$ cat src/rtl/instr_prefetch_buffer.sv
// Instruction prefetch buffer.
// Fetches sequential instruction words from a single-outstanding-request memory
// port into a small FIFO and presents the head entry to the CPU. A redirect
// flushes the FIFO and restarts fetching at redirect_pc; a request that is
// already in flight when the redirect arrives is finished off in DISCARD and
// its data is dropped.
//
// Ports:
//   clk, rst            clock, asynchronous active-high reset
//   redirect/_pc        flush and restart fetch at redirect_pc
//   mem_req/_addr       memory request (held stable until mem_ack)
//   mem_ack/_rdata      one-cycle response pulse with instruction word
//   inst_valid/_ready   head-entry handshake towards the CPU
//   inst_data/_pc       head instruction and its address
//   level               number of occupied FIFO entries
module instr_prefetch_buffer #(
  parameter int unsigned DEPTH    = 4,
  parameter logic [31:0] RESET_PC = 32'h0
) (
  input  logic                      clk,
  input  logic                      rst,
  input  logic                      redirect,
  input  logic [31:0]               redirect_pc,
  output logic                      mem_req,
  output logic [31:0]               mem_addr,
  input  logic                      mem_ack,
  input  logic [31:0]               mem_rdata,
  output logic                      inst_valid,
  input  logic                      inst_ready,
  output logic [31:0]               inst_data,
  output logic [31:0]               inst_pc,
  output logic [$clog2(DEPTH):0]    level
);

  localparam int unsigned PtrW = $clog2(DEPTH);
  localparam logic [PtrW:0] LevelFull = (PtrW + 1)'(DEPTH);

  typedef enum logic [1:0] {StIdle, StFetch, StDiscard} state_e;

  state_e          state_q, state_d;
  logic [31:0]     fetch_pc_q, fetch_pc_d;
  logic [31:0]     mem_addr_q, mem_addr_d;
  logic [PtrW-1:0] wr_ptr_q, wr_ptr_d;
  logic [PtrW-1:0] rd_ptr_q, rd_ptr_d;
  logic [PtrW:0]   level_q, level_d;

  logic [31:0]     buf_pc_q   [DEPTH];
  logic [31:0]     buf_data_q [DEPTH];

  logic push, pop;

  // Next-state: FSM, fetch address and FIFO bookkeeping.
  always_comb begin
    state_d    = state_q;
    fetch_pc_d = fetch_pc_q;
    mem_addr_d = mem_addr_q;
    push       = 1'b0;

    unique case (state_q)
      StIdle: begin
        // Issue only when a slot is guaranteed for the response.
        if (!redirect && (level_q < LevelFull)) begin
          state_d    = StFetch;
          mem_addr_d = fetch_pc_q;
        end
      end
      StFetch: begin
        if (redirect) begin
          // Request still in flight: keep it up until its ack, then drop it.
          state_d = mem_ack ? StIdle : StDiscard;
        end else if (mem_ack) begin
          push       = 1'b1;
          fetch_pc_d = fetch_pc_q + 32'd4;
          state_d    = StIdle;
        end
      end
      StDiscard: begin
        if (mem_ack) state_d = StIdle;
      end
      default: state_d = StIdle;
    endcase

    if (redirect) fetch_pc_d = redirect_pc;

    // A redirect kills any pop in the same cycle.
    pop = inst_valid && inst_ready && !redirect;

    wr_ptr_d = wr_ptr_q;
    rd_ptr_d = rd_ptr_q;
    level_d  = level_q;
    if (redirect) begin
      wr_ptr_d = '0;
      rd_ptr_d = '0;
      level_d  = '0;
    end else begin
      if (push) wr_ptr_d = wr_ptr_q + 1'b1;
      if (pop)  rd_ptr_d = rd_ptr_q + 1'b1;
      case ({push, pop})
        2'b10:   level_d = level_q + 1'b1;
        2'b01:   level_d = level_q - 1'b1;
        default: level_d = level_q;
      endcase
    end
  end

  always_ff @(posedge clk or posedge rst) begin
    if (rst) begin
      state_q    <= StIdle;
      fetch_pc_q <= RESET_PC;
      mem_addr_q <= RESET_PC;
      wr_ptr_q   <= '0;
      rd_ptr_q   <= '0;
      level_q    <= '0;
    end else begin
      state_q    <= state_d;
      fetch_pc_q <= fetch_pc_d;
      mem_addr_q <= mem_addr_d;
      wr_ptr_q   <= wr_ptr_d;
      rd_ptr_q   <= rd_ptr_d;
      level_q    <= level_d;
    end
  end

  // Storage needs no reset: entries are only visible while level is non-zero.
  always_ff @(posedge clk) begin
    if (push) begin
      buf_pc_q[wr_ptr_q]   <= mem_addr_q;
      buf_data_q[wr_ptr_q] <= mem_rdata;
    end
  end

  assign mem_req    = (state_q != StIdle);
  assign mem_addr   = mem_addr_q;
  assign inst_valid = (level_q != '0);
  assign inst_data  = buf_data_q[rd_ptr_q];
  assign inst_pc    = buf_pc_q[rd_ptr_q];
  assign level      = level_q;

endmodule

$ cat config.mk
export PLATFORM = ihp-sg13g2
export DESIGN_NAME = instr_prefetch_buffer
export DESIGN_NICKNAME = d
export VERILOG_FILES = /design/src/rtl/instr_prefetch_buffer.sv
export SDC_FILE = /design/constraint.sdc
export NUM_CORES = 1
export LEC_CHECK = 0
export BUFFER_PORTS_ARGS = -buffer_cell sg13g2_buf_2
export CAP_MARGIN = 30
export CORE_AREA = 25 25 242 245
export DETAILED_ROUTE_END_ITERATION = 10
export DIE_AREA = 0 0 267 270
export PLACE_DENSITY_LB_ADDON = 0.2
export RECOVER_POWER = 25
export SYNTH_ARGS = -nofsm -noshare
export SYNTH_HDL_FRONTEND = slang
export SYNTH_SLANG_ARGS = --single-unit
export TNS_END_PERCENT = 30
$ cat constraint.sdc
create_clock -name clk -period 2.17 [get_ports clk]
set_clock_uncertainty 0.05 [all_clocks]
set_input_delay 0.434 -clock clk [delete_from_list [all_inputs] [get_ports clk]]
set_output_delay 0.434 -clock clk [all_outputs]
set_load 0.02 [all_outputs]
Word-level counts from Yosys, hierarchy flattened

Memory sizes are Yosys's and may differ from the RTL's.
Cells that the tools add are included.

Flip-flop bits (word level): 73
Memory bits (writable): 256
Input port bits: 69
Output and inout bits: 101
Logic and storage cells: 52
Memories: 2

Memory list:

| memory     | words | bits a word | read ports | clocked after memory_dff | write ports | RTL line | RTL |
|---|---|---|---|---|---|---|---|
| buf_data_q | 4     | 32          | 1          | 0                        | 1           | 48       | `logic [31:0] buf_data_q [DEPTH];` |
| buf_pc_q   | 4     | 32          | 1          | 0                        | 1           | 47       | `logic [31:0] buf_pc_q [DEPTH];` |

Add/subtract/negate cells: 5
Order comparisons: 1
Eq/ne operators: 5
Mux-type cells: 19
Reduce and logical (&&, ||, !) cells: 14

Operators by type and width:

| operator                | number |
|---|---|
| $mux W32                | 3 |
| $add A32 B3 Y32 const B | 1 |
| $mux W2                 | 8 |
| $reduce_bool A2 Y1      | 5 |
| $pmux W2 S3             | 1 |
| $pmux W3 S2             | 1 |
| $reduce_bool A3 Y1      | 2 |
| $mux W1                 | 5 |
| $add A2 B1 Y2 const B   | 2 |
| $eq A2 B1 Y1 const B    | 2 |
| $eq A2 B2 Y1 const B    | 2 |
| $reduce_and A2 Y1       | 2 |
| $add A3 B1 Y3 const B   | 1 |
| $logic_and A1 B1 Y1     | 3 |
| $lt A3 B3 Y1 const B    | 1 |
| $mux W3                 | 1 |
| $sub A3 B1 Y3 const B   | 1 |
| $logic_not A2 Y1        | 1 |
| $ne A2 B2 Y1 const B    | 1 |
| $logic_not A1 Y1        | 1 |

Depth between registers and ports, before layout

Gate-level depths: netlist of run 1.

Word-level depth: 6
Mapped depth: 9
Gate-level depth less buffers: 5

Least setup slack after synthesis of run 1

OpenSTA, ideal clock, no wires.

Path kind: reg-to-output
From: register rd_ptr_q[0]
To: output inst_data[10]
Data arrival time: 1137 ps
Path slack: 549 ps
Stages on the path, launching flop included: 4
Path through: dfrbpq_1 buf_1 buf_1 mux4_1

Longest elaborated chain between the ends: 1

Ends and longest elaborated chain:

| what                     | RTL line | RTL |
|---|---|---|
| start: declaration       | 44       | `logic [PtrW-1:0] rd_ptr_q, rd_ptr_d;` |
| start signal: assignment | 119      | `rd_ptr_q <= rd_ptr_d;` |
| $mem_v2 Z4 W32           | n/a      |  |
| end: declaration         | 30       | `output logic [31:0] inst_data,` |

Every way passes these cells.

Worst setup path in the final report of run 1

From: register rd_ptr_q[0]
To: output inst_pc[30]

Longest elaborated chain between the ends: 1

Ends and longest elaborated chain:

| what             | RTL line | RTL |
|---|---|---|
| $mem_v2 Z4 W32   | n/a      |  |
| end: declaration | 31       | `output logic [31:0] inst_pc,` |

Every way passes these cells.

==> results of run 1 <==
state kept, by name, indices dropped and copies added (netlist names):
register,count
rd_ptr_q,2
buf_pc_q,128
buf_data_q,128
mem_addr,32
fetch_pc_q,32
level,3
state_q,2
wr_ptr_q,2
power by group through the flow:
stage | registers [mW] | clock network, mW | logic, mW
global route | 10.3 | 5.58 | 2.92
CTS | 10.2 | 5.37 | 2.79
detailed placement | 10.3 | 0 | 2.77
finish | 10.2 | 5.32 | 2.70
global placement | 10.2 | 0 | 2.73
floorplan | 10.1 | 0 | 1.83
path summary, 6_finish.rpt:
path                                         from                end  slack, ps  cells after the start
worst min-delay path                      mem_ack         state_q[1]        230                      2
max in group asynchronous                     rst      fetch_pc_q[0]       1140                      4
worst min register to register  buf_data_q[3][17]  buf_data_q[3][17]        260                      1
min in group asynchronous                     rst     fetch_pc_q[23]        430                      2
worst max-delay path                  rd_ptr_q[0]        inst_pc[30]        160                      3
worst max register to register         state_q[0]  buf_data_q[1][18]        490                      8
cell families after synthesis:
logic type	after synthesis
multiplexers	355
flip-flops	329
AND/OR/NAND/NOR	141
buffers and inverters	85
AO/OA/AOI/OAI	52
XOR/XNOR	22
other	1
through the flow:
stage	instances	utilization [%]	instance area, µm²	setup WS [ps]	power (mW)
2_1_floorplan	1240	-	28700	207	11.9
3_3_place_gp	1442	65.1	30400	274	13.0
3_5_place_dp	1442	65.1	30400	220	13.0
4_1_cts	1501	70.3	32800	94.7	18.4
5_1_grt	1501	70.2	32700	32.8	18.8
6_report	1501	70.2	32700	165	18.2
placed cells by master, fill, tap and decap left out, drive strengths merged:
master | synthesis | layout
nor3 | 8 | 8
dfrbpq | 329 | 329
a22oi | 12 | 12
nor2 | 25 | 25
xnor2 | 8 | 8
o21ai | 32 | 32
nor2b | 6 | 6
inv | 14 | 15
xor2 | 14 | 14
mux4 | 64 | 64
tiehi | 1 | 256
and2 | 8 | 8
nand2b | 6 | 6
a221oi | 2 | 2
mux2 | 291 | 291
a21oi | 4 | 4
or3 | 1 | 1
nand4 | 17 | 17
a21o | 2 | 2
nand2 | 38 | 38
and3 | 3 | 3
or2 | 6 | 6
nand3 | 14 | 14
nand3b | 1 | 1
buf | 71 | 331
nor4 | 8 | 8
cell type report:
type	instances	area [µm²]	share of cell area (%)
clock buffer	58	2430	7.44
clock inverter	1	5.44	0.0166
inverter	14	76.2	0.233
multi-input combinational	570	9820	30.0
sequential	329	16100	49.3
tie	256	1860	5.68
timing repair buffer	273	2410	7.35
per-layer routing:
metal | wire length, µm | vias up | part of all wire [%] | global-route usage [%]
Metal4 | 709 | 2 | 1.5 | 0.00595
Metal3 | 21000 | 91 | 45 | 13.9
Metal1 | - | 4730 | - | -
Metal5 | 13 | - | 0.028 | 0
Metal2 | 25000 | 3958 | 53 | 20.5
==> reports/results.ini, run 1 <==
[status]
outcome = completed

[sta]
drv_fanout = 0
hold_viol = 0
worst_pin_slew_ps = 418
fin_crit_sh_pct = 92.4
whs_ps = 228
rsz0062_at_grt = false
setup_violations = 0
drv_slew = 0
fmax_mhz = 499
min_period_ps = 2010
fin_setup_tns_ps = 0
relSlewSlack_pct = 83.3

[power_and_ir_drop]
power.share.sequential_pct = 55.9
combPwrFrac_pct = 14.8
powerDensity_nw_per_um2 = 556
p_leak_nw = 1120
swShare_pct = 19.2
peakVddDrop_v = 0.00763
internal_power_mw = 14.7
power_switching_mw = 3.49
clock_power_share_pct = 29.2

[finish]
drive_above_1_share_pct = 15.7
area_growth_pct = 21.7
nFillCells = 1929
n_antenna_cell = 0
layout.nets = 1564

[worst_setup_path]
worst_setup_path_start_kind = register
critPathMaxStageDelay_ps = 390
crit_path_end_kind = output pin
required_ps = 1690
path_cells = buf_1 -> mux4_1 -> buf_2
crit_slowest_cell = buf_1
cp_top_family = buffers and inverters
cp.arrival_ps = 1520
crit_type = register to output pin
path_buf_inv = 2
path_max_fanout = 8

[cts]
numCtsBuffers = 51
cts-root-buf = buf_8
clk_pin_slew_ps = 30
holdBufCountCts = 0
post-cts-setup-buffers = 0
cts_resized = 0
clock_latency_ps = 320
h-tree-depth = 3
numClockSinks = 329
clockBufferDepth = 3
cts_tree = built

[placed_design]
gp_congestion = 0.516
port-buffer-count = 169
dp_hpwl_um = 35800

[yosys]
synthSimpleGateAreaFrac_pct = 4.78
netlist_area_um2 = 26900
ys_top_cells_by_area = dfrbpq_1 (60%), mux2_1 (20%), mux4_1 (9.1%), buf_8 (1.1%), o21ai_1 (1.1%)
synth_top_area_share_pct = 60.0
synth_common_cells = dfrbpq_1 (329), mux2_1 (290), mux4_1 (64)
synth_xor_area_share_pct = 1.19
synth_largest_area_cell = dfrbpq_1
synth.ff_latch_count = 329
syn_inst = 985
synth-compound-area-share_pct = 1.90
synth-seq-area-share_pct = 60.0
yosysMostFrequentCell = dfrbpq_1
synth_cell_types = 35
muxShareOfSynthArea_pct = 28.7
syn_area_per_cell_um2 = 27.3
synth_comb_area_leader = multiplexers
ys_warn_count = 1
synth_top_flop_cell = dfrbpq_1

[floorplan]
placementRows = 57
tap-cell-count = 0
die_area_um2 = 72100
core-area_um2 = 46600
start_util_pct = 57.6
die_w_um = 267
io-pin-count = 170
dieHeight_um = 270

[routing]
wl_per_cell_um = 31.2
drtAntennaViolNets = 0
drt_iter0_drc = 338
vias = 8781
drc_errors = 0
wl_um = 46800
drt_pass1_iterations = 4
vias_per_cell = 5.85

[global_route]
grt_max_degree = 9
first_global_vias = 9732
grt.overflow.total = 0
grtUsageTotal_pct = 8.42
grt_pass1_wl_um = 71300
antenna_found_initial = 0

[worst_hold_path]
hp-class = primary input to register

[job]
drv_cap = 0

(Power assumes the default switching activity.)
==> inputs of run 2 (changes only) <==
Settings changed: CORE_AREA 25 25 242 245 to 25 25 289 292, DIE_AREA 0 0 267 270 to 0 0 314 317, SLEW_MARGIN set to 5.
==> run 2 against run 1 <==
Sequential share of layout area is 0.076 points lower. Worst hold slack lost 15 ps. Global-route usage fell by 1.8 points. Largest cell class unchanged. Largest power group unchanged. Critical path depth rose by 2. Final area grew 0.16%. Critical path type unchanged.
==> reports/results.ini, run 2 (synthesis results as in run 1) <==
[status]
outcome = completed

[worst_setup_path]
r2r_start = state_q[1]
required_ps = 1690
critical_path.most_common_cell = buf_2
reg2reg_slack_ps = 410
worst_setup_path_start_kind = register
critPathMaxStageDelay_ps = 270
cp_top_family = buffers and inverters
crit_slowest_cell = mux4_1
path_max_fanout = 8
crit_type = register to output pin
crit_start = rd_ptr_q[0]
r2r-end = buf_pc_q[2][22]
crit_path_end_kind = output pin
cp.arrival_ps = 1430
rr_worst_depth = 7
path_buf_inv = 4
path_cells = buf_8 -> buf_2 -> buf_1 -> mux4_1 -> buf_2

[placed_design]
port-buffer-count = 169
gp_congestion = 0.523
dpl_cell_area_um2 = 30400
dpl_worst_slack_ps = 95.9
dp_hpwl_um = 38300

[cts]
holdBufCountCts = 0
clockBufferDepth = 3
clock_latency_ps = 330
clk_pin_slew_ps = 30
numClockSinks = 329
cts_resized = 0
cts_tree = built
cts-root-buf = buf_8
numCtsBuffers = 51
post-cts-setup-buffers = 0
h-tree-depth = 3

[routing]
vias_per_cell = 5.81
drc_errors = 0
drt_pass1_iterations = 4
drtAntennaViolNets = 0
drt_iter0_drc = 315
wl_um = 50600
vias = 8735
wl_per_cell_um = 33.6

[power_and_ir_drop]
peakVddDrop_v = 0.00578
p_total_mw = 18.3
p_leak_nw = 2530
powerDensity_nw_per_um2 = 557

[global_route]
antenna_found_initial = 0
grt.overflow.total = 0
grtUsageTotal_pct = 6.60
grt_pass1_wl_um = 75300
first_global_vias = 9887
grt_max_degree = 9

[sta]
fmax_mhz = 522
rsz0062_at_grt = false
setup_violations = 0
drv_fanout = 0
min_period_ps = 1910
setup_ws_ps = 255
hold_viol = 0
fin_setup_tns_ps = 0
worst_pin_slew_ps = 423
fin_crit_sh_pct = 88.2
drv_slew = 0
relSlewSlack_pct = 83.1

[finish]
layout.nets = 1566
reg.largest.list = buf_data_q (128), buf_pc_q (128)
final_area_um2 = 32800
area_growth_pct = 21.9
drive_above_1_share_pct = 17.0
mostFrequentLayoutCells = dfrbpq_1 (329), mux2_1 (290), tiehi (256)
final_common_cell = dfrbpq_1
n_antenna_cell = 0
nFillCells = 3856

[floorplan]
placementRows = 70
tap-cell-count = 0
start_util_pct = 38.6
core-area_um2 = 69700
die_w_um = 314
die_area_um2 = 99500
dieHeight_um = 317
io-pin-count = 170

[job]
drv_cap = 0

[worst_hold_path]
min_to = state_q[1]
worst_hold_path.num_cells = 2
hp-class = primary input to register
min_from = mem_ack

## run 2: cell count changes in the layout (fill, tap and decap cells not counted)
| cell | delta |
|---|---|
| buf_1 | -18 |
| buf_2 | +20 |
## run 2: report_power, final
group,switching [mW],internal (mW)
clock network,1.82,3.57
logic,1.22,1.51
registers,0.492,9.64
## run 2: worst max path at each step
stage,to,cells after the start
after floorplan,fetch_pc_q[0],1
after global placement,buf_pc_q[2][22],8
after detailed placement,buf_pc_q[2][22],8
after CTS,inst_pc[6],4
after global routing,inst_pc[6],4
final,inst_data[5],5
## run 2: cell type report
type	count	area (µm²)	area share (%)
multi-input cells	570	9820	30.0
repair buffers	275	2460	7.50
flip-flops and latches	329	16100	49.2
tie cells	256	1860	5.67
clock buffers	58	2430	7.43
inverters	14	76.2	0.233
clock inverters	1	5.44	0.0166
## run 2: per-stage QoR
step / hold WS [ps] / utilization (%) / instances
floorplan: 248 / - / 1240
global route: 168 / 47.0 / 1503
finish: 213 / 47.0 / 1503
global placement: 256 / 43.6 / 1444
CTS: 175 / 47.1 / 1503
detailed placement: 260 / 43.6 / 1444
## run 2: worst register-to-register path: stages, from the launching register on
cell	delay (ps)
dfrbpq_1	230
nor2_1	150
nand2_1	200
nor2_1	150
and2_1	280
buf_2	210
buf_2	180
mux2_1	190
## run 2: metal layers
metal	routed length (µm)	global-route usage, %	up-vias
Metal1	-	-	4708
Metal2	25900	15.0	3962
Metal3	24400	11.7	65
Metal4	319	0	0
Metal5	0	0	-
==> inputs of run 3 (changes only) <==
Settings changed: BUFFER_PORTS_ARGS -buffer_cell sg13g2_buf_2 to -buffer_cell sg13g2_buf_4.
Clock period 2.17 ns to 2.2 ns, I/O delays scaled along.
==> run 3 against run 2 <==
Clock power decreased by 2%. Register-to-register slack better by 140 ps. Sequential cell count did not move. Largest power group unchanged. Die area did not move. Utilization up 1.2 points. Via count increased by 0.22%. Routed wire length rose by 0.81%. Critical path type unchanged. Sequential share of layout area down 1.2 points. Final cell count increased by 0.13%. Combinational power up 10%. Non-clock buffer count is 2 higher. Worst setup slack improved by 32 ps.
==> reports/results.ini, run 3 (synthesis results as in run 1) <==
[status]
outcome = completed

[worst_setup_path]
path_cells = buf_1 -> mux4_1 -> buf_4
r2r_start = fetch_pc_q[2]
cp.arrival_ps = 1420
path_max_fanout = 7
cp_top_family = buffers and inverters
critPathMaxStageDelay_ps = 350
crit_start = rd_ptr_q[0]
crit_path_end_kind = output pin
r2r-end = fetch_pc_q[27]
rr_worst_depth = 5
crit_type = register to output pin
cp-endpoint = inst_pc[5]
path_buf_inv = 2
worst_setup_path_start_kind = register
crit_slowest_cell = dfrbpq_1
cp.depth = 3
required_ps = 1710
reg2reg_slack_ps = 550

[routing]
drc_errors = 0
wl_um = 51000
metal4_length_um = 467
drtAntennaViolNets = 0
wl_metal2_um = 25600
wl_per_cell_um = 33.9
drt_pass1_iterations = 4
highest_layer = Metal5
vias_per_cell = 5.82
vias = 8754
wl_metal3_um = 24900
drt_iter0_drc = 327

[cts]
post-cts-setup-buffers = 0
cts_resized = 0
numCtsBuffers = 51
cts_tree = built
clockBufferDepth = 3
cts-root-buf = buf_8
holdBufCountCts = 0
clk_pin_slew_ps = 30
numClockSinks = 329
clock_latency_ps = 330
h-tree-depth = 3

[finish]
n_antenna_cell = 0
area_growth_pct = 24.9
final_common_cell = dfrbpq_1
drive_above_1_share_pct = 15.9
mostFrequentLayoutCells = dfrbpq_1 (329), mux2_1 (290), tiehi (256)
final_area_um2 = 33600
reg.largest.list = buf_data_q (128), buf_pc_q (128)
layout.nets = 1568

[placed_design]
gp_congestion = 0.519
dpl_worst_slack_ps = 297
port-buffer-count = 169
dpl_cell_area_um2 = 31300
dp_hpwl_um = 39000

[global_route]
grtUsageTotal_pct = 6.71
grt_pass1_wl_um = 76700
grt.overflow.total = 0
antenna_found_initial = 0
first_global_vias = 10000
grt_max_degree = 9

[power_and_ir_drop]
peakVddDrop_v = 0.00963
powerDensity_nw_per_um2 = 546
p_total_mw = 18.3
p_leak_nw = 2510

[floorplan]
start_util_pct = 38.6
core-area_um2 = 69700
die_area_um2 = 99500
placementRows = 70
dieHeight_um = 317
die_w_um = 314
io-pin-count = 170
tap-cell-count = 0

[sta]
whs_ps = 212
rsz0062_at_grt = false
fmax_mhz = 523
setup_violations = 0
fin_crit_sh_pct = 87.0
setup_ws_ps = 287
drv_slew = 0
hold_viol = 0
relSlewSlack_pct = 82.7
worst_pin_slew_ps = 433
min_period_ps = 1910
fin_setup_tns_ps = 0
drv_fanout = 0

[job]
drv_cap = 0

[worst_hold_path]
hp-class = primary input to register

==> run 3: cell count changes in the layout (fill, tap and decap cells not counted), sizes merged <==
cell / before / now
buf: 333 / 334
dlygate4sd2: 0 / 1
==> run 3: cell type report <==
cell class              instances  area, µm²
flip-flops and latches        329      16100
inverters                      14       76.2
fillers                      3764      36100
multi-input cells             570       9820
repair buffers                277       3270
clock inverters                 1       5.44
clock buffers                  58       2430
tie cells                     256       1860
==> run 3: worst min-delay path by stage <==
stage | start | end | depth (start not counted)
3_5_place_dp | buf_data_q[0][28] | buf_data_q[0][28] | 1
3_3_place_gp | buf_data_q[0][3] | buf_data_q[0][3] | 1
2_1_floorplan | fetch_pc_q[31] | fetch_pc_q[31] | 2
6_report | mem_ack | state_q[1] | 2
5_1_grt | mem_ack | state_q[1] | 2
4_1_cts | mem_ack | state_q[1] | 2
==> run 3: layer usage <==
metal	GRT usage (%)	vias up
Metal3	12.0	49
Metal1	-	4712
Metal4	0.0465	2
Metal2	15.0	3991
Metal5	0	-
==> run 3: worst register-to-register path: stages (launching register included) <==
cell and delay, ps:
dfrbpq_1 240, nand4_1 340, nor4_2 420, nand4_1 210, xor2_1 140, o21ai_1 120
==> run 3: stage by stage <==
step | std cells | utilization, %
2_1_floorplan | 1240 | -
3_3_place_gp | 1446 | 44.9
3_5_place_dp | 1446 | 44.9
4_1_cts | 1505 | 48.4
5_1_grt | 1505 | 48.2
6_report | 1505 | 48.2
==> run 3: where the power goes <==
part           internal, mW  switching (mW)
sequential             9.51           0.513
combinational          1.77            1.23
clock                  3.52            1.78
total                  14.8            3.53
